The PDK used here is ASAP7 with modified .lib files: the timing, capacitance and power values were changed, while the .lef, .gds and wire RC files are unchanged. All results below are for the modified .lib, and differ from what the original PDK gives.

`src/rtl/ps2_pkg.sv`:
```
// Shared constants and state encodings for the PS/2 keycode receiver.
package ps2_pkg;

  localparam logic [7:0] PS2_BREAK = 8'hF0;
  localparam logic [7:0] PS2_EXT   = 8'hE0;

  typedef enum logic [1:0] {FrmIdle, FrmData, FrmParity, FrmStop} frame_state_e;

  typedef enum logic [1:0] {PfxNone, PfxExt, PfxBrk, PfxExtBrk} prefix_state_e;

  // PS/2 uses odd parity over the 8 data bits plus the parity bit.
  function automatic logic odd_parity_ok(input logic [7:0] data, input logic par);
    return ^{data, par};
  endfunction

endpackage

```
`src/rtl/ps2_frame_rx.sv`:
```
// Conditions the PS/2 lines and deframes 11-bit frames into bytes, flagging bad or stalled frames.
module ps2_frame_rx
  import ps2_pkg::*;
#(
  parameter int unsigned FILTER_LEN     = 8,
  parameter int unsigned TIMEOUT_CYCLES = 20000
) (
  input  logic       clk,
  input  logic       rst,
  input  logic       kclk,
  input  logic       kdata,
  output logic [7:0] rx_byte,
  output logic       byte_valid,
  output logic       frame_err
);

  localparam int unsigned CntW = $clog2(FILTER_LEN + 1);
  localparam int unsigned TmoW = $clog2(TIMEOUT_CYCLES + 1);

  // Index 0 is the clock line, index 1 the data line.
  logic [1:0]      sync1_q, sync2_q, filt_q;
  logic [CntW-1:0] cnt_q [2];
  logic            kclk_prev_q;
  logic            fe, din;

  always_ff @(posedge clk) begin
    if (rst) begin
      sync1_q     <= '1;
      sync2_q     <= '1;
      filt_q      <= '1;
      kclk_prev_q <= 1'b1;
      cnt_q[0]    <= '0;
      cnt_q[1]    <= '0;
    end else begin
      sync1_q     <= {kdata, kclk};
      sync2_q     <= sync1_q;
      kclk_prev_q <= filt_q[0];
      for (int i = 0; i < 2; i++) begin
        if (sync2_q[i] == filt_q[i]) begin
          cnt_q[i] <= '0;
        end else if (cnt_q[i] == CntW'(FILTER_LEN - 1)) begin
          filt_q[i] <= sync2_q[i];
          cnt_q[i]  <= '0;
        end else begin
          cnt_q[i] <= cnt_q[i] + CntW'(1);
        end
      end
    end
  end

  assign fe  = kclk_prev_q & ~filt_q[0];
  assign din = filt_q[1];

  frame_state_e    state_q, state_d;
  logic [2:0]      bitcnt_q, bitcnt_d;
  logic [7:0]      shift_q, shift_d;
  logic            parity_q, parity_d;
  logic [TmoW-1:0] tmo_q, tmo_d;
  logic            valid_q, valid_d;
  logic            err_q, err_d;

  always_ff @(posedge clk) begin
    if (rst) begin
      state_q  <= FrmIdle;
      bitcnt_q <= '0;
      shift_q  <= '0;
      parity_q <= 1'b0;
      tmo_q    <= '0;
      valid_q  <= 1'b0;
      err_q    <= 1'b0;
    end else begin
      state_q  <= state_d;
      bitcnt_q <= bitcnt_d;
      shift_q  <= shift_d;
      parity_q <= parity_d;
      tmo_q    <= tmo_d;
      valid_q  <= valid_d;
      err_q    <= err_d;
    end
  end

  always_comb begin
    state_d  = state_q;
    bitcnt_d = bitcnt_q;
    shift_d  = shift_q;
    parity_d = parity_q;
    tmo_d    = tmo_q;
    valid_d  = 1'b0;
    err_d    = 1'b0;
    unique case (state_q)
      FrmIdle: begin
        tmo_d = '0;
        if (fe) begin
          if (!din) begin
            state_d  = FrmData;
            bitcnt_d = '0;
          end else begin
            err_d = 1'b1;
          end
        end
      end
      FrmData: begin
        if (fe) begin
          shift_d  = {din, shift_q[7:1]};
          bitcnt_d = bitcnt_q + 3'd1;
          if (bitcnt_q == 3'd7) state_d = FrmParity;
        end
      end
      FrmParity: begin
        if (fe) begin
          parity_d = din;
          state_d  = FrmStop;
        end
      end
      FrmStop: begin
        if (fe) begin
          if (din && odd_parity_ok(shift_q, parity_q)) valid_d = 1'b1;
          else err_d = 1'b1;
          state_d = FrmIdle;
        end
      end
      default: state_d = FrmIdle;
    endcase
    // Mid-frame watchdog: restarts on every falling edge.
    if (state_q != FrmIdle) begin
      if (fe) begin
        tmo_d = '0;
      end else if (tmo_q == TmoW'(TIMEOUT_CYCLES - 1)) begin
        tmo_d   = '0;
        err_d   = 1'b1;
        state_d = FrmIdle;
      end else begin
        tmo_d = tmo_q + TmoW'(1);
      end
    end
  end

  assign rx_byte    = shift_q;
  assign byte_valid = valid_q;
  assign frame_err  = err_q;

endmodule

```
`src/rtl/ps2_keycode_receiver.sv`:
```
// PS/2 keyboard front end: strips E0/F0 prefixes and reports make/break codes as one-cycle pulses.
module ps2_keycode_receiver
  import ps2_pkg::*;
#(
  parameter int unsigned FILTER_LEN     = 8,
  parameter int unsigned TIMEOUT_CYCLES = 20000
) (
  input  logic       Clock,
  input  logic       btnCpuReset,
  input  logic       KClock,
  input  logic       KData,
  output logic [7:0] KeyCode,
  output logic       Flag,
  output logic       Release,
  output logic       Extended,
  output logic       FrameErr
);

  logic [7:0] rx_byte;
  logic       byte_valid;
  logic       frame_err;

  ps2_frame_rx #(
    .FILTER_LEN    (FILTER_LEN),
    .TIMEOUT_CYCLES(TIMEOUT_CYCLES)
  ) u_frame_rx (
    .clk       (Clock),
    .rst       (btnCpuReset),
    .kclk      (KClock),
    .kdata     (KData),
    .rx_byte   (rx_byte),
    .byte_valid(byte_valid),
    .frame_err (frame_err)
  );

  prefix_state_e pfx_q, pfx_d;
  logic [7:0]    code_d;
  logic          flag_d, rel_d, ext_d;
  logic          ext_pend, brk_pend;

  assign ext_pend = (pfx_q == PfxExt) || (pfx_q == PfxExtBrk);
  assign brk_pend = (pfx_q == PfxBrk) || (pfx_q == PfxExtBrk);

  always_ff @(posedge Clock) begin
    if (btnCpuReset) begin
      pfx_q    <= PfxNone;
      KeyCode  <= 8'h00;
      Flag     <= 1'b0;
      Release  <= 1'b0;
      Extended <= 1'b0;
      FrameErr <= 1'b0;
    end else begin
      pfx_q    <= pfx_d;
      KeyCode  <= code_d;
      Flag     <= flag_d;
      Release  <= rel_d;
      Extended <= ext_d;
      FrameErr <= frame_err;
    end
  end

  always_comb begin
    pfx_d  = pfx_q;
    code_d = KeyCode;
    flag_d = 1'b0;
    rel_d  = 1'b0;
    ext_d  = Extended;
    if (frame_err) begin
      pfx_d = PfxNone;
    end else if (byte_valid) begin
      if (rx_byte == PS2_EXT) begin
        pfx_d = brk_pend ? PfxExtBrk : PfxExt;
      end else if (rx_byte == PS2_BREAK) begin
        pfx_d = ext_pend ? PfxExtBrk : PfxBrk;
      end else begin
        code_d = rx_byte;
        ext_d  = ext_pend;
        rel_d  = brk_pend;
        flag_d = ~brk_pend;
        pfx_d  = PfxNone;
      end
    end
  end

endmodule

```
`config.mk`:
```
export PLATFORM = asap7
export DESIGN_NAME = ps2_keycode_receiver
export DESIGN_NICKNAME = d
export VERILOG_FILES = /design/src/rtl/ps2_pkg.sv /design/src/rtl/ps2_frame_rx.sv /design/src/rtl/ps2_keycode_receiver.sv
export SDC_FILE = /design/constraint.sdc
export NUM_CORES = 1
export LEC_CHECK = 0
export ABC_AREA = 1
export BUFFER_PORTS_ARGS = -buffer_cell BUFx2_ASAP7_75t_R
export CAP_MARGIN = 10
export CORE_UTILIZATION = 50
export CORNER = WC
export CTS_CLUSTER_DIAMETER = 15
export CTS_CLUSTER_SIZE = 14
export DETAILED_ROUTE_END_ITERATION = 8
export PLACE_DENSITY = 0.72
export SKIP_LAST_GASP = 1
export SLEW_MARGIN = 30
export SYNTH_ARGS = -nofsm -noshare
export SYNTH_HDL_FRONTEND = slang
export SYNTH_SLANG_ARGS = --single-unit
export WC_NLDM_LIB_FILES = /design/modified/asap7sc7p5t_AO_RVT_SS_nldm_211120.lib /design/modified/asap7sc7p5t_INVBUF_RVT_SS_nldm_220122.lib /design/modified/asap7sc7p5t_OA_RVT_SS_nldm_211120.lib /design/modified/asap7sc7p5t_SIMPLE_RVT_SS_nldm_211120.lib /design/modified/asap7sc7p5t_SEQ_RVT_SS_nldm_220123.lib
```
`constraint.sdc`:
```
# times in ps, capacitances in fF
create_clock -name Clock -period 470 [get_ports Clock]
set_input_delay 94 -clock Clock [delete_from_list [all_inputs] [get_ports Clock]]
set_output_delay 94 -clock Clock [all_outputs]
set_load 1 [all_outputs]
```
`asap7_excerpts/config.mk`:
```
# Excerpt of asap7/config.mk
# The design's config.mk overrides what is set with ?=.
export DONT_USE_CELLS          = *x1p*_ASAP7* *xp*_ASAP7*
export DONT_USE_CELLS          += SDF* ICG*
export MIN_ROUTING_LAYER       ?= M2
export MIN_CLK_ROUTING_LAYER   ?= M4
export MAX_ROUTING_LAYER       ?= M7
```
`asap7_excerpts/tech.lef`:
```
# Excerpt of asap7/lef/asap7_tech_1x_201209.lef
LAYER M1
  TYPE ROUTING ;
  DIRECTION VERTICAL ;
  PITCH 0.036 ;
  WIDTH 0.018 ;
END M1
LAYER M2
  TYPE ROUTING ;
  DIRECTION HORIZONTAL ;
  WIDTH 0.018 ;
  PITCH 0.045 0.036 ;
END M2
LAYER M3
  TYPE ROUTING ;
  DIRECTION VERTICAL ;
  PITCH 0.036 ;
  WIDTH 0.018 ;
END M3
LAYER M4
  TYPE ROUTING ;
  DIRECTION HORIZONTAL ;
  PITCH 0.048 ;
  WIDTH 0.024 ;
END M4
LAYER M5
  TYPE ROUTING ;
  DIRECTION VERTICAL ;
  PITCH 0.048 ;
  WIDTH 0.024 ;
END M5
LAYER M6
  TYPE ROUTING ;
  DIRECTION HORIZONTAL ;
  PITCH 0.064 ;
  WIDTH 0.032 ;
END M6
LAYER M7
  TYPE ROUTING ;
  DIRECTION VERTICAL ;
  PITCH 0.064 ;
  WIDTH 0.032 ;
  TYPE ROUTING ;
  DIRECTION VERTICAL ;
END M7
# Excerpt of asap7/lef/asap7sc7p5t_28_R_1x_220121a.lef
SITE asap7sc7p5t
  CLASS CORE ;
  SIZE 0.054 BY 0.270 ;
END asap7sc7p5t
```
`asap7_excerpts/setRC.tcl`:
```
# Excerpt of asap7/setRC.tcl
# Resistance in kohm and capacitance in fF, per um of wire. Final timing uses extracted values instead.
set_layer_rc -layer M2 -resistance 4.62311E-02 -capacitance 1.84542E-01
set_layer_rc -layer M3 -resistance 3.63251E-02 -capacitance 1.53955E-01
set_layer_rc -layer M4 -resistance 2.03083E-02 -capacitance 1.89434E-01
set_layer_rc -layer M5 -resistance 1.93005E-02 -capacitance 1.71593E-01
set_layer_rc -layer M6 -resistance 1.18619E-02 -capacitance 1.76146E-01
set_layer_rc -layer M7 -resistance 1.25311E-02 -capacitance 1.47030E-01
set_wire_rc -signal -resistance 3.23151E-02 -capacitance 1.73323E-01
set_wire_rc -clock -resistance 5.13971E-02 -capacitance 1.44549E-01
```
`asap7_excerpts/modified/cells.lib`:
```
/* modified .lib: these are not the original PDK's values */
/* An excerpt, not the whole library; the values are the modified ones that the flow read. It holds,
   for a selection of cell families, the type with the most total area after synthesis (run 1). It
   also covers part of the worst setup path after synthesis (run 1). Delay tables are given for some
   arcs of that path, cut to the rows and columns near its slews and loads. Further tables are
   examples, with their first few index points only. All files have the units and conditions of the
   first. Other cells, attributes and tables are omitted. */
/* /design/modified/asap7sc7p5t_AO_RVT_SS_nldm_211120.lib (modified) */
library (asap7sc7p5t_AO_RVT_SS_nldm_211120) {
  delay_model : table_lookup;
  capacitive_load_unit (1,ff);
  leakage_power_unit : "1pW";
  time_unit : "1ps";
  voltage_unit : "1V";
  nom_voltage : 0.63;
  lu_table_template (delay_template_7x7_x1) {
    variable_1 : input_net_transition;
    variable_2 : total_output_net_capacitance;
  }
  cell (AO21x1_ASAP7_75t_R) {
    area : 0.08748;
    leakage_power () {
      value : 1834.91;
    }
    pin (Y) {
      direction : output;
      function : "(A1 * A2) + (B)";
      timing () {
        related_pin : "A1";
        timing_sense : positive_unate;
        timing_type : combinational;
        cell_rise (delay_template_7x7_x1) {
          index_1 ("5, 10, 20");
          index_2 ("0.72, 1.44");
          values ( \
            "33.852, 41.0554", \
            "35.5843, 42.792", \
            "38.9348, 46.0954" \
          );
        }
      }
    }
    pin (A1) {
      direction : input;
      capacitance : 0.540231;
    }
    pin (A2) {
      direction : input;
      capacitance : 0.554665;
    }
    pin (B) {
      direction : input;
      capacitance : 0.555598;
    }
  }
}
/* /design/modified/asap7sc7p5t_INVBUF_RVT_SS_nldm_220122.lib (modified) */
library (asap7sc7p5t_INVBUF_RVT_SS_nldm_211120) {
  lu_table_template (delay_template_7x7_x1) {
    variable_1 : input_net_transition;
    variable_2 : total_output_net_capacitance;
  }
  cell (BUFx2_ASAP7_75t_R) {
    area : 0.0729;
    leakage_power () {
      value : 1131.54;
    }
    pin (Y) {
      direction : output;
      function : "A";
    }
    pin (A) {
      direction : input;
      capacitance : 0.460915;
    }
  }
  cell (BUFx3_ASAP7_75t_R) {
    area : 0.08748;
    pin (Y) {
      direction : output;
      function : "A";
      timing () {
        related_pin : "A";
        timing_sense : positive_unate;
        timing_type : combinational;
        cell_rise (delay_template_7x7_x1) {
          index_1 ("10, 20, 40");
          index_2 ("2.88, 5.76, 11.52");
          values ( \
            "38.5441, 48.0639, 66.0311", \
            "43.8455, 53.3521, 71.3131", \
            "53.4284, 62.8922, 80.8405" \
          );
        }
      }
    }
    pin (A) {
      direction : input;
      capacitance : 0.534813;
    }
  }
  cell (INVx1_ASAP7_75t_R) {
    area : 0.04374;
    leakage_power () {
      value : 572.798;
    }
    pin (Y) {
      direction : output;
      function : "!A";
      timing () {
        related_pin : "A";
        timing_sense : negative_unate;
        timing_type : combinational;
        cell_rise (delay_template_7x7_x1) {
          index_1 ("10, 20, 40");
          index_2 ("0.72, 1.44");
          values ( \
            "17.3241, 24.3091", \
            "22.5108, 29.6426", \
            "29.8482, 39.7028" \
          );
        }
      }
    }
    pin (A) {
      direction : input;
      capacitance : 0.596129;
    }
  }
}
/* /design/modified/asap7sc7p5t_OA_RVT_SS_nldm_211120.lib (modified) */
library (asap7sc7p5t_OA_RVT_SS_nldm_211120) {
  lu_table_template (delay_template_7x7_x1) {
    variable_1 : input_net_transition;
    variable_2 : total_output_net_capacitance;
  }
  cell (OA21x2_ASAP7_75t_R) {
    area : 0.10206;
    leakage_power () {
      value : 2770.2;
    }
    pin (Y) {
      direction : output;
      function : "(A1 * B) + (A2 * B)";
      timing () {
        related_pin : "A1";
        timing_sense : positive_unate;
        timing_type : combinational;
        cell_rise (delay_template_7x7_x1) {
          index_1 ("20, 40, 80");
          index_2 ("1.44, 2.88, 5.76");
          values ( \
            "34.1253, 39.7343, 49.5683", \
            "40.4704, 46.0598, 55.8185", \
            "50.5514, 56.2492, 66.1633" \
          );
        }
      }
    }
    pin (A1) {
      direction : input;
      capacitance : 0.605346;
    }
    pin (A2) {
      direction : input;
      capacitance : 0.64065;
    }
    pin (B) {
      direction : input;
      capacitance : 0.627297;
    }
  }
}
/* /design/modified/asap7sc7p5t_SIMPLE_RVT_SS_nldm_211120.lib (modified) */
library (asap7sc7p5t_SIMPLE_RVT_SS_nldm_211120) {
  lu_table_template (delay_template_7x7_x1) {
    variable_1 : input_net_transition;
    variable_2 : total_output_net_capacitance;
  }
  power_lut_template (power_template_7x7_x1) {
    variable_1 : input_transition_time;
    variable_2 : total_output_net_capacitance;
  }
  cell (AND3x1_ASAP7_75t_R) {
    area : 0.08748;
    leakage_power () {
      value : 859.446;
    }
    pin (Y) {
      direction : output;
      function : "(A * B * C)";
      timing () {
        related_pin : "A";
        timing_sense : positive_unate;
        timing_type : combinational;
        cell_rise (delay_template_7x7_x1) {
          index_1 ("10, 20, 40, 80");
          index_2 ("1.44, 2.88, 5.76");
          values ( \
            "33.1272, 41.7312, 57.6407", \
            "35.4939, 44.0918, 60.0304", \
            "40.401, 48.9921, 64.9293", \
            "48.103, 56.9403, 72.9718" \
          );
        }
        cell_fall (delay_template_7x7_x1) {
          index_1 ("20, 40, 80");
          index_2 ("0.72, 1.44");
          values ( \
            "21.4816, 24.8349", \
            "26.4825, 29.9436", \
            "32.773, 36.4288" \
          );
        }
      }
      internal_power () {
        related_pin : "C";
        rise_power (power_template_7x7_x1) {
          index_1 ("5, 10, 20");
          index_2 ("0.72, 1.44, 2.88");
          values ( \
            "0.0896558, 0.0929875, 0.0964132", \
            "0.0875162, 0.0907738, 0.094196", \
            "0.0845357, 0.0875871, 0.0909359" \
          );
        }
      }
    }
    pin (A) {
      direction : input;
      capacitance : 0.630968;
    }
    pin (B) {
      direction : input;
      capacitance : 0.587803;
    }
    pin (C) {
      direction : input;
      capacitance : 0.586894;
    }
  }
  cell (NAND2x1_ASAP7_75t_R) {
    area : 0.08748;
    leakage_power () {
      value : 775.124;
    }
    pin (Y) {
      direction : output;
      function : "(!A) + (!B)";
      timing () {
        related_pin : "A";
        timing_sense : negative_unate;
        timing_type : combinational;
        cell_rise (delay_template_7x7_x1) {
          index_1 ("5, 10, 20");
          index_2 ("0.72, 1.44, 2.88");
          values ( \
            "12.9827, 17.0994, 25.1592", \
            "14.4088, 18.5608, 26.6541", \
            "17.4771, 21.6039, 29.6974" \
          );
        }
      }
      internal_power () {
        related_pin : "B";
        rise_power (power_template_7x7_x1) {
          index_1 ("5, 10");
          index_2 ("0.72, 1.44");
          values ( \
            "0.191994, 0.197999", \
            "0.184109, 0.191628" \
          );
        }
      }
    }
    pin (A) {
      direction : input;
      capacitance : 1.11913;
    }
    pin (B) {
      direction : input;
      capacitance : 1.11858;
    }
  }
  cell (NOR2x1_ASAP7_75t_R) {
    area : 0.08748;
    leakage_power () {
      value : 1352.53;
    }
    pin (Y) {
      direction : output;
      function : "(!A * !B)";
      timing () {
        related_pin : "A";
        timing_sense : negative_unate;
        timing_type : combinational;
        cell_fall (delay_template_7x7_x1) {
          index_1 ("80, 160");
          index_2 ("1.44, 2.88, 5.76");
          values ( \
            "37.7143, 47.7204, 63.5564", \
            "52.3884, 66.4626, 87.9525" \
          );
        }
      }
    }
    pin (A) {
      direction : input;
      capacitance : 1.11884;
    }
    pin (B) {
      direction : input;
      capacitance : 1.13723;
    }
  }
  cell (OR2x2_ASAP7_75t_R) {
    area : 0.08748;
    leakage_power () {
      value : 1012.42;
    }
    pin (Y) {
      direction : output;
      function : "(A) + (B)";
      timing () {
        related_pin : "A";
        timing_sense : positive_unate;
        timing_type : combinational;
        cell_rise (delay_template_7x7_x1) {
          index_1 ("5, 10, 20");
          index_2 ("1.44, 2.88, 5.76");
          values ( \
            "30.2154, 36.3614, 47.4853", \
            "32.3965, 38.5368, 49.6957", \
            "36.5294, 42.6538, 53.7859" \
          );
        }
      }
    }
    pin (A) {
      direction : input;
      capacitance : 0.392618;
    }
    pin (B) {
      direction : input;
      capacitance : 0.404061;
    }
  }
  cell (XOR2x2_ASAP7_75t_R) {
    area : 0.16038;
    leakage_power () {
      value : 2863.63;
    }
    pin (Y) {
      direction : output;
      function : "(A * !B) + (!A * B)";
      timing () {
        related_pin : "A";
        timing_sense : positive_unate;
        timing_type : combinational;
        when : "!B";
        cell_rise (delay_template_7x7_x1) {
          index_1 ("5, 10");
          index_2 ("1.44, 2.88");
          values ( \
            "42.1156, 49.9", \
            "43.9726, 51.7404" \
          );
        }
      }
    }
    pin (A) {
      direction : input;
      capacitance : 0.982816;
    }
    pin (B) {
      direction : input;
      capacitance : 1.04534;
    }
  }
}
/* /design/modified/asap7sc7p5t_SEQ_RVT_SS_nldm_220123.lib (modified) */
library (asap7sc7p5t_SEQ_RVT_SS_nldm_220123) {
  lu_table_template (delay_template_7x7) {
    variable_1 : input_net_transition;
    variable_2 : total_output_net_capacitance;
  }
  power_lut_template (passive_power_template_7x1) {
    variable_1 : input_transition_time;
  }
  cell (DFFHQNx1_ASAP7_75t_R) {
    area : 0.2916;
    leakage_power () {
      value : 1763.01;
    }
    pin (QN) {
      direction : output;
      function : "IQN";
      timing () {
        related_pin : "CLK";
        timing_sense : non_unate;
        timing_type : rising_edge;
        cell_rise (delay_template_7x7) {
          index_1 ("5, 10, 20");
          index_2 ("2.88, 5.76, 11.52");
          values ( \
            "122.885, 152.018, 204.457", \
            "125.379, 154.508, 206.95", \
            "130.445, 159.585, 212.016" \
          );
        }
      }
    }
    pin (CLK) {
      direction : input;
      capacitance : 0.366243;
      internal_power () {
        when : "(!D * !QN)";
        fall_power (passive_power_template_7x1) {
          index_1 ("5, 10, 20");
          values ( \
            "0.699518, 0.696258, 0.689908" \
          );
        }
      }
    }
    pin (D) {
      direction : input;
      capacitance : 0.430275;
    }
    ff (IQN,IQNN) {
      clocked_on : "CLK";
      next_state : "!D";
    }
  }
}
```
# results with the modified .lib
Cells and area after synthesis (run 1), for the excerpt's cell types --
Cells by type:
- DFFHQNx1 | count 60, area of all instances 17.496 um^2
- NAND2x1 | count 47, area of all instances 4.112 um^2
- AND3x1 | count 35, area of all instances 3.062 um^2
- OA21x2 | count 20, area of all instances 2.041 um^2
- INVx1 | count 46, area of all instances 2.012 um^2
- NOR2x1 | count 17, area of all instances 1.487 um^2
- AO21x1 | count 10, area of all instances 0.875 um^2
- XOR2x2 | count 4, area of all instances 0.642 um^2
- BUFx2 | count 7, area of all instances 0.510 um^2
- OR2x2 | count 5, area of all instances 0.437 um^2
- BUFx3 | count 2, area of all instances 0.175 um^2
- other types (19) | count 64, area of all instances 7.071 um^2
- total | count 317, area of all instances 39.920 um^2

Cell delays on the worst setup path before layout (run 1) --
No wires, ideal clock.
Start of the path: kind register to register, launch clock arrival 0.0 ps
Arc by arc:
- DFFHQNx1 | arc CLK->QN, transitions rise->rise, input slew 0.0 ps, load 3.32 fF, arc delay 124.8 ps
- NOR2x1 | arc A->Y, transitions rise->fall, input slew 89.2 ps, load 2.93 fF, arc delay 50.2 ps
- AND3x1 | arc A->Y, transitions fall->fall, input slew 51.8 ps, load 0.56 fF, arc delay 27.6 ps
- AND2x2 | arc B->Y, transitions fall->fall, input slew 11.3 ps, load 2.29 fF, arc delay 28.0 ps
- INVx1 | arc A->Y, transitions fall->rise, input slew 16.4 ps, load 0.63 fF, arc delay 19.8 ps
- AND3x1 | arc A->Y, transitions rise->rise, input slew 22.1 ps, load 2.28 fF, arc delay 41.0 ps
- BUFx3 | arc A->Y, transitions rise->rise, input slew 35.6 ps, load 6.54 fF, arc delay 63.2 ps
- OA21x2 | arc A1->Y, transitions rise->rise, input slew 53.0 ps, load 0.63 fF, arc delay 40.6 ps
- OA21x2 | arc B->Y, transitions rise->rise, input slew 15.0 ps, load 0.43 fF, arc delay 29.0 ps
End of the path: arrival time 424.2 ps, required time 430.3 ps, setup slack 6.1 ps

# results with the modified .lib
==> out/metrics.json, run 1 <==
{
  "run_status": "finished clean",
  "number_of_global_route_vias_before_repair": 2307,
  "launch_point_of_the_critical_path": "u_frame_rx.rx_byte[6]",
  "avgSynthCellArea_um2": 0.126,
  "clock_sinks": 60,
  "grt_remaining_overflow": 0,
  "power.clock.fraction": 0.287,
  "h-tree-depth": 3,
  "internal-power_uw": 225,
  "timing.final.hold_violations": 0,
  "via_per_inst": 5.87,
  "floorplan.io_pins": 16,
  "postSynthNetCount": 321,
  "insertion_delay_ps": 132,
  "num-nets-final": 358,
  "synth-seq-area-share": 0.438,
  "vias": 2482,
  "globalplace.congestion": 0.532,
  "floorplan.die_area_um2": 120,
  "totalNegativeSetupSlack_ps": 0,
  "synth_top_area_frac": 0.438,
  "floorplan.core_area_um2": 76.5,
  "critical_path.endpoint_type": "flip-flop",
  "reg2reg_slack_ps": 18,
  "placementRows": 32,
  "yosysWarningCount": 1,
  "final.fill_count": 418,
  "clk_transition_reported_paths_ps": 60,
  "power.share.sequential": 0.694,
  "fin_total_pwr_uw": 265,
  "synth.largest_area_cell": "DFFHQNx1_ASAP7_75t_R",
  "clock_tree.buffer_depth": 2,
  "arrival_ps": 559,
  "postLayoutCellArea_um2": 45.1,
  "route.antenna.remaining_nets": 0,
  "die_y_um": 10.9,
  "drv_cap": 0,
  "number_of_unique_standard_cell_types_used_by_synthesis": 30,
  "power_leakage_nw": 462,
  "detailedRoute.firstPassIterationCount": 6,
  "yosys-top-cells-area": "DFFHQNx1_ASAP7_75t_R, NAND2x1_ASAP7_75t_R, AND3x1_ASAP7_75t_R",
  "min_from": "btnCpuReset",
  "power.switching_fraction": 0.148,
  "tightest_slew_ps": 136,
  "critical_path_required_ps": 577,
  "detail_route.iter0.violations": 66,
  "antenna-diode-count": 0,
  "synth-seq-cells": 60,
  "cts_tree": "done",
  "grt_setup_unrepaired": "yes",
  "grt_start_max_net_pins": 18,
  "grt_use_total": 0.0618,
  "critical_path_class": "flip-flop to flip-flop",
  "drive_above_1_share": 0.357,
  "p_sw_uw": 39.3,
  "fin_worst_skew_ps": 12.5,
  "flow.area_growth_from_synthesis_pct": 13.0,
  "worst_ir_drop_vdd_uv": 1640,
  "max-slew-margin-rel": 0.576,
  "maxSlewViolCount": 0,
  "cts_made_buffers": 9,
  "fin_crit_ps": 452,
  "critical_path.reg2reg.startpoint": "u_frame_rx.rx_byte[6]",
  "final_min_period_over_clock_period": 0.962,
  "power_density_mw_per_mm2": 5880,
  "post_dr_wirelength_cell_um": 1.31,
  "drt-total-wl_um": 556,
  "master_cell_of_the_clock_root_buffer": "BUFx2_ASAP7_75t_R",
  "dieWidth_um": 10.9,
  "p_comb_frac": 0.019,
  "drc_errors": 0,
  "hpwlAfterDp_um": 418,
  "timing.critical_path.fanout_max": 11,
  "setup-violations-final": 0,
  "buffer_ports.inserted": 15,
  "achievable_clock_frequency_ghz": 2.21,
  "min-delay-path-class": "primary input to flip-flop",
  "floorplan.initialDensity": 0.522,
  "first_pass_grt_wire_length_um": 966,
  "placedInstanceArea_um2": 43.5,
  "synthCells": 317,
  "synth_area_um2": 39.9,
  "startpoint_type": "flip-flop"
}
[registers in the layout, indices dropped and copies added (netlist names), 2 cells and up]
signal,count
u_frame_rx.cnt_q,8
u_frame_rx.bitcnt_q,3
u_frame_rx.filt_q,2
u_frame_rx.rx_byte,8
u_frame_rx.sync1_q,2
u_frame_rx.state_q,2
u_frame_rx.sync2_q,2
pfx_q,2
u_frame_rx.tmo_q,15
KeyCode,8
[cell usage in the layout, fill, tap and decap left out, types with 4 or more instances in the layout]
| cell type | instances |
|---|---|
| AND3x1_ASAP7_75t_R | 34 |
| NAND2x1_ASAP7_75t_R | 47 |
| AO21x1_ASAP7_75t_R | 10 |
| NOR2x1_ASAP7_75t_R | 17 |
| XOR2x2_ASAP7_75t_R | 4 |
| AND2x2_ASAP7_75t_R | 19 |
| OA21x2_ASAP7_75t_R | 20 |
| DFFHQNx1_ASAP7_75t_R | 60 |
| BUFx2_ASAP7_75t_R | 27 |
| INVx1_ASAP7_75t_R | 46 |
| INVx2_ASAP7_75t_R | 5 |
| OA211x2_ASAP7_75t_R | 16 |
| OAI21x1_ASAP7_75t_R | 8 |
| OR2x2_ASAP7_75t_R | 5 |
| BUFx3_ASAP7_75t_R | 19 |
[worst paths after layout]
kind | endpoint | cells past startpoint
worst max-delay path | KeyCode[2] | 8
worst min-delay path | u_frame_rx.kclk_prev_q | 3
worst max register to register | KeyCode[2] | 8
worst min register to register | u_frame_rx.sync2_q[0] | 1
[power by group through the flow]
stage          clock (mW)  combinational (mW)  sequential, mW
2_1_floorplan           0             0.00424           0.192
3_3_place_gp            0             0.00481           0.192
3_5_place_dp            0             0.00480           0.192
4_1_cts            0.0776             0.00513           0.184
5_1_grt            0.0815             0.00533           0.184
6_report           0.0761             0.00509           0.184
[cell usage after synthesis]
cell                   n
INVx8_ASAP7_75t_R      1
AND5x1_ASAP7_75t_R     1
INVx2_ASAP7_75t_R      1
BUFx4f_ASAP7_75t_R     2
BUFx6f_ASAP7_75t_R     1
OR2x2_ASAP7_75t_R      5
OR3x1_ASAP7_75t_R      2
INVx1_ASAP7_75t_R     46
AOI211x1_ASAP7_75t_R   1
AND2x2_ASAP7_75t_R    19
AND3x4_ASAP7_75t_R     1
OAI22x1_ASAP7_75t_R    1
INVx3_ASAP7_75t_R      1
NOR2x2_ASAP7_75t_R     2
BUFx2_ASAP7_75t_R      7
NAND2x1_ASAP7_75t_R   47
NOR2x1_ASAP7_75t_R    17
OA211x2_ASAP7_75t_R   16
AOI21x1_ASAP7_75t_R    3
INVx5_ASAP7_75t_R      1
OAI21x1_ASAP7_75t_R    8
INVx4_ASAP7_75t_R      1
AND2x4_ASAP7_75t_R     1
NAND3x1_ASAP7_75t_R    1
AND3x1_ASAP7_75t_R    35
DFFHQNx1_ASAP7_75t_R  60
BUFx3_ASAP7_75t_R      2
XOR2x2_ASAP7_75t_R     4
OA21x2_ASAP7_75t_R    20
AO21x1_ASAP7_75t_R    10
[metal layers]
metal / wire, um / part of all wire / GRT usage
M3: 260 / 0.47 / 0.113
M2: 252 / 0.45 / 0.146
M5: 14 / 0.025 / 0.0217
M7: 0 / 0 / 0
M4: 28 / 0.050 / 0.0226
M6: 0 / 0 / 0
[per-stage QoR]
step | instances | util | setup slack, ps | hold slack (ps)
2_1_floorplan | 317 | - | 6.11 | 88.8
3_3_place_gp | 403 | 0.569 | 19.8 | 89.6
3_5_place_dp | 403 | 0.569 | 18.5 | 89.4
4_1_cts | 421 | 0.587 | 9.54 | 7.84
5_1_grt | 423 | 0.590 | -1.67 | 0.849
6_report | 423 | 0.590 | 17.6 | 14.4
[kinds of logic after synthesis]
group / share of synthesized area
AO/OA/AOI/OAI: 0.160
AND/OR/NAND/NOR: 0.297
XOR/XNOR: 0.0161
flip-flops: 0.438
buffers and inverters: 0.0888
[final cells by class]
| type | instances | area, um2 | area share |
|---|---|---|---|
| inverter | 51 | 2.48 | 0.0549 |
| clock inverter | 5 | 0.306 | 0.00679 |
| sequential | 60 | 17.5 | 0.388 |
| tap | 64 | 1.87 | 0.0414 |
| clock buffer | 11 | 0.904 | 0.0200 |
| multi-input combinational | 194 | 18.9 | 0.419 |
| timing repair buffer | 38 | 3.16 | 0.0701 |
[worst max-delay path, cell delays in order, from the launching register on]
cell,delay (ps)
DFFHQNx1_ASAP7_75t_R,135
NOR2x1_ASAP7_75t_R,41
AND3x1_ASAP7_75t_R,27
AND2x2_ASAP7_75t_R,29
INVx1_ASAP7_75t_R,21
AND3x1_ASAP7_75t_R,40
BUFx4f_ASAP7_75t_R,61
OA21x2_ASAP7_75t_R,40
OA21x2_ASAP7_75t_R,29
[repair_timing]
| action | in CTS | in global routing |
|---|---|---|
| setup buffers | 0 | 2 |
| gates resized for setup | 0 | 2 |
| endpoints found under the setup margin | 0 | 10 |
| hold buffers | 2 | 0 |
| endpoints found under the hold margin | 2 | 0 |
Note: power is estimated with default switching activity, not from simulation.
==> run 2, diff against run 1 <==
--- a/config.mk
+++ b/config.mk
@@ -5,7 +5,7 @@
 export SDC_FILE = /design/constraint.sdc
 export NUM_CORES = 1
 export LEC_CHECK = 0
-export ABC_AREA = 1
+export ABC_CLOCK_PERIOD_IN_PS = 470
 export BUFFER_PORTS_ARGS = -buffer_cell BUFx2_ASAP7_75t_R
 export CAP_MARGIN = 10
 export CORE_UTILIZATION = 50
# results with the modified .lib
==> run 2 against run 1 <==
The run now ends with negative setup slack unresolved. Critical endpoint is now u_frame_rx.frame_err. Largest power group unchanged. Flip-flop and latch count is the same. Via count shrank 5.2%. Sequential share of layout area grew 0.61 points. Sequential power is essentially flat.
==> out/metrics.json, run 2 <==
{
  "run_status": {"value": "complete, but fails checks", "change": "was finished clean"},
  "failed_checks": "negative setup slack",
  "crit_top_cell": "XNOR2x2_ASAP7_75t_R",
  "timing.hold.ws": {"value": 20.2, "unit": "ps", "change": "was 14.4 ps"},
  "fin_worst_skew": {"value": 14.4, "unit": "ps", "change": "was 12.5 ps"},
  "placementRows": {"value": 31, "change": "was 32"},
  "dieWidth": {"value": 10.6, "unit": "um", "change": "was 10.9 um"},
  "async_reset_ff_frac": {"value": 0, "change": "unchanged"},
  "grt_use_total": {"value": 0.0639, "change": "was 0.0618"},
  "vias": {"value": 2353, "change": "was 2,482"},
  "power_density": {"value": 6700, "unit": "mW/mm2", "change": "was 5880 mW/mm2"},
  "synth_top_area_frac": {"value": 0.470, "change": "was 0.438"},
  "placedInstanceArea": {"value": 42.0, "unit": "um2", "change": "was 43.5 um2"},
  "timing.critical_path.fanout_max": {"value": 2, "change": "was 11"},
  "yosys-top-cells-area": {"value": "DFFHQNx1_ASAP7_75t_R, NAND2x1_ASAP7_75t_R, OA211x2_ASAP7_75t_R", "change": "was DFFHQNx1_ASAP7_75t_R, NAND2x1_ASAP7_75t_R, AND3x1_ASAP7_75t_R"},
  "registers.top_by_ff_count": {"value": "u_frame_rx.tmo_q", "change": "unchanged"},
  "cts_made_buffers": {"value": 9, "change": "unchanged"},
  "flow.area_growth_from_synthesis": {"value": 19.3, "unit": "%", "change": "was 13.0%"},
  "m2_length": {"value": 230, "unit": "um", "change": "was 252 um"},
  "p_sw": {"value": 43.3, "unit": "uW", "change": "was 39.3 uW"},
  "synth_area": {"value": 37.2, "unit": "um2", "change": "was 39.9 um2"},
  "largest_register_ff_count": {"value": 15, "change": "unchanged"},
  "buffer_ports.inserted": {"value": 15, "change": "unchanged"},
  "postLayoutCoreUtil": {"value": 0.618, "change": "was 0.590"},
  "route.antenna.remaining_nets": {"value": 0, "change": "unchanged"},
  "final.setup.worst_slack": {"value": -50.2, "unit": "ps", "change": "was 17.6 ps"},
  "floorplan.core_area": {"value": 71.9, "unit": "um2", "change": "was 76.5 um2"},
  "most-common-layout-cells": {"value": "DFFHQNx1_ASAP7_75t_R, INVx1_ASAP7_75t_R, BUFx3_ASAP7_75t_R, NAND2x1_ASAP7_75t_R, BUFx2_ASAP7_75t_R", "change": "was DFFHQNx1_ASAP7_75t_R, NAND2x1_ASAP7_75t_R, INVx1_ASAP7_75t_R, AND3x1_ASAP7_75t_R, BUFx2_ASAP7_75t_R"},
  "cpPeakStageDelay": {"value": 135, "unit": "ps", "change": "about the same"},
  "postSynthNetCount": {"value": 285, "change": "was 321"},
  "grt_start_max_net_pins": {"value": 33, "change": "was 18"},
  "number_of_unique_standard_cell_types_used_by_synthesis": {"value": 24, "change": "was 30"},
  "detail_route.iter0.violations": {"value": 60, "change": "was 66"},
  "drive_above_1_share": {"value": 0.405, "change": "was 0.357"},
  "cpMaxStageDelayCell": {"value": "DFFHQNx1_ASAP7_75t_R", "change": "unchanged"},
  "clock_tree.buffer_depth": {"value": 2, "change": "unchanged"},
  "cts_tree": {"value": "done", "change": "unchanged"},
  "achievable_clock_frequency": {"value": 1.92, "unit": "GHz", "change": "was 2.21 GHz"},
  "postLayoutCellArea": {"value": 44.4, "unit": "um2", "change": "was 45.1 um2"},
  "totalNegativeSetupSlack": {"value": -138, "unit": "ps", "change": "was 0 ps"},
  "most_frequently_used_cell_type_in_the_post_synthesis_netlist": {"value": "DFFHQNx1_ASAP7_75t_R", "change": "unchanged"},
  "via_per_inst": {"value": 5.88, "change": "was 5.87"},
  "master_cell_of_the_clock_root_buffer": {"value": "BUFx2_ASAP7_75t_R", "change": "unchanged"},
  "yosys_most_used_dff": {"value": "DFFHQNx1_ASAP7_75t_R", "change": "unchanged"},
  "power_leakage": {"value": 450, "unit": "nW", "change": "was 462 nW"},
  "mostFrequentLayoutCell": {"value": "DFFHQNx1_ASAP7_75t_R", "change": "unchanged"},
  "worst_ir_drop_vdd": {"value": 1710, "unit": "uV", "change": "was 1640 uV"},
  "fin_total_pwr": {"value": 297, "unit": "uW", "change": "was 265 uW"},
  "setup-violations-final": {"value": 6, "change": "was 0"},
  "antenna-diode-count": {"value": 0, "change": "unchanged"},
  "yosysWarningCount": {"value": 1, "change": "unchanged"},
  "synth.largest_area_cell": {"value": "DFFHQNx1_ASAP7_75t_R", "change": "unchanged"},
  "multi_input_logic_area": {"value": 17.0, "unit": "um2", "change": "was 18.9 um2"},
  "floorplan.io_pins": {"value": 16, "change": "unchanged"},
  "p_comb_frac": {"value": 0.034, "change": "was 0.019"},
  "maxSlewViolCount": {"value": 0, "change": "unchanged"},
  "arrival": {"value": 623, "unit": "ps", "change": "was 559 ps"},
  "timing.critical_path.cells": {"value": "XNOR2x2 > XNOR2x2 > XNOR2x2 > XNOR2x2 > AO21x1 > AOI21x1", "change": "was NOR2x1 > AND3x1 > AND2x2 > INVx1 > AND3x1 > BUFx4f > OA21x2 > OA21x2"},
  "post_dr_wirelength_cell": {"value": 1.33, "unit": "um", "change": "was 1.31 um"},
  "avgSynthCellArea": {"value": 0.132, "unit": "um2", "change": "was 0.126 um2"},
  "clock_sinks": {"value": 60, "change": "unchanged"},
  "drt-total-wl": {"value": 530, "unit": "um", "change": "was 556 um"},
  "globalplace.congestion": {"value": 0.556, "change": "was 0.532"},
  "power.clock.fraction": {"value": 0.344, "change": "was 0.287"},
  "final.fill_count": {"value": 349, "change": "was 418"},
  "max-slew-margin-rel": {"value": 0.495, "change": "was 0.576"},
  "insertion_delay": {"value": 138, "unit": "ps", "change": "was 132 ps"},
  "drc_errors": {"value": 0, "change": "unchanged"},
  "die_y": {"value": 10.6, "unit": "um", "change": "was 10.9 um"},
  "power.share.sequential": {"value": 0.622, "change": "was 0.694"},
  "power.switching_fraction": {"value": 0.146, "change": "was 0.148"},
  "seqCellArea": {"value": 17.5, "unit": "um2", "change": "unchanged"},
  "number_of_global_route_vias_before_repair": {"value": 2173, "change": "was 2,307"},
  "synth-seq-area-share": {"value": 0.470, "change": "was 0.438"},
  "grt_setup_unrepaired": {"value": "yes", "change": "unchanged"},
  "synthCells": {"value": 281, "change": "was 317"},
  "floorplan.initialDensity": {"value": 0.518, "change": "was 0.522"},
  "synthTopCellsByCount": {"value": "DFFHQNx1_ASAP7_75t_R, INVx1_ASAP7_75t_R, NAND2x1_ASAP7_75t_R", "change": "was DFFHQNx1_ASAP7_75t_R, NAND2x1_ASAP7_75t_R, INVx1_ASAP7_75t_R"},
  "critical_path_class": {"value": "flip-flop to flip-flop", "change": "unchanged"},
  "num-nets-final": {"value": 337, "change": "was 358"},
  "timing.final.hold_violations": {"value": 0, "change": "unchanged"},
  "grt_remaining_overflow": {"value": 0, "change": "unchanged"},
  "startpoint_type": {"value": "flip-flop", "change": "unchanged"},
  "detailroute.wirelength.m3": {"value": 240, "unit": "um", "change": "was 260 um"},
  "h-tree-depth": {"value": 3, "change": "unchanged"},
  "internal-power": {"value": 254, "unit": "uW", "change": "was 225 uW"},
  "min-delay-path-class": {"value": "primary input to flip-flop", "change": "unchanged"},
  "critical_path_required": {"value": 573, "unit": "ps", "change": "was 577 ps"},
  "routed-wl-m4": {"value": 41, "unit": "um", "change": "was 28 um"},
  "detailedRoute.firstPassIterationCount": {"value": 4, "change": "was 6"},
  "floorplan.die_area": {"value": 113, "unit": "um2", "change": "was 120 um2"},
  "critical_path.endpoint_type": {"value": "flip-flop", "change": "unchanged"},
  "tightest_slew": {"value": 161, "unit": "ps", "change": "was 136 ps"},
  "fin_crit": {"value": 520, "unit": "ps", "change": "was 452 ps"},
  "synth-seq-cells": {"value": 60, "change": "unchanged"},
  "first_pass_grt_wire_length": {"value": 917, "unit": "um", "change": "was 966 um"},
  "drv_cap": {"value": 0, "change": "unchanged"},
  "final_min_period_over_clock_period": {"value": 1.11, "change": "was 0.962"},
  "clk_transition_reported_paths": {"value": 62, "unit": "ps", "change": "was 60 ps"},
  "hpwlAfterDp": {"value": 381, "unit": "um", "change": "was 418 um"}
}
-- run 2: cell types whose count changed in the layout (fill, tap and decap cells not counted), sizes merged, moves of 4 or more --
cell / previous run / this run
AND2: 20 / 12
NOR2: 19 / 4
XNOR2: 0 / 7
OR2: 5 / 13
OR3: 2 / 16
AO221: 0 / 4
INV: 56 / 44
AND4: 0 / 6
NAND2: 47 / 27
AND3: 36 / 22
BUF: 49 / 68
OA21: 20 / 4
-- run 2: final cells by class --
class / instances / share of cell area
Clock buffer: 13 / 0.0305
Clock inverter: 3 / 0.00492
Inverter: 41 / 0.0414
Multi-Input combinational cell: 166 / 0.382
Sequential cell: 60 / 0.394
Tap cell: 62 / 0.0407
Timing Repair Buffer: 55 / 0.106
-- run 2: power by group through the flow --
stage	Sequential, mW	Clock [mW]	Combinational (mW)
after global routing	0.185	0.108	0.0104
final	0.185	0.102	0.0100
after global placement	0.193	0	0.00953
after detailed placement	0.193	0	0.00957
after CTS	0.185	0.103	0.0101
after floorplan	0.193	0	0.00792
-- run 2: logic make-up (layout without fill, tap and decap cells) --
| kind of cell | count (synthesis) | after routing | synth area share |
|---|---|---|---|
| DFF | 60 | 60 | 0.470 |
| xor gates and xnor gates | 14 | 14 | 0.0603 |
| and+or+nand+nor | 106 | 106 | 0.256 |
| AOI/OAI and AO/OA | 46 | 46 | 0.137 |
| buffers and inverters | 55 | 112 | 0.0760 |
-- run 2: critical path: cells and delay by family, from the launching register on --
family	cells	cell delay [ps]
compound gates	2	77
flops	1	135
xor+xnor	4	276
-- run 2: through the flow --
stage	setup WS (ps)	instances
2_1_floorplan	-131	281
3_3_place_gp	-29.0	376
3_5_place_dp	-35.1	376
4_1_cts	-51.0	397
5_1_grt	-65.4	400
6_report	-50.2	400
-- run 2: layer usage --
layer,GRT usage,vias up
M1,-,1031
M2,0.143,1212
M3,0.115,88
M4,0.0258,20
M5,0.0306,2
M6,0,0
M7,0,-
-- run 2: worst paths after layout --
path / startpoint / end / slack [ps] / cells past startpoint
max: u_frame_rx.rx_byte[5] / u_frame_rx.frame_err / -50 / 6
min: btnCpuReset / Release / 20 / 3
max reg2reg: u_frame_rx.rx_byte[5] / u_frame_rx.frame_err / -50 / 6
min reg2reg: u_frame_rx.sync1_q[1] / u_frame_rx.sync2_q[1] / 84 / 1
-- run 2: repair_timing --
action,CTS,global route
setup buffers,2,3
endpoints found under the setup margin,13,19
hold buffers,3,0
hold endpoints to repair,4,0
resized for setup,1,3
pin swaps,5,8
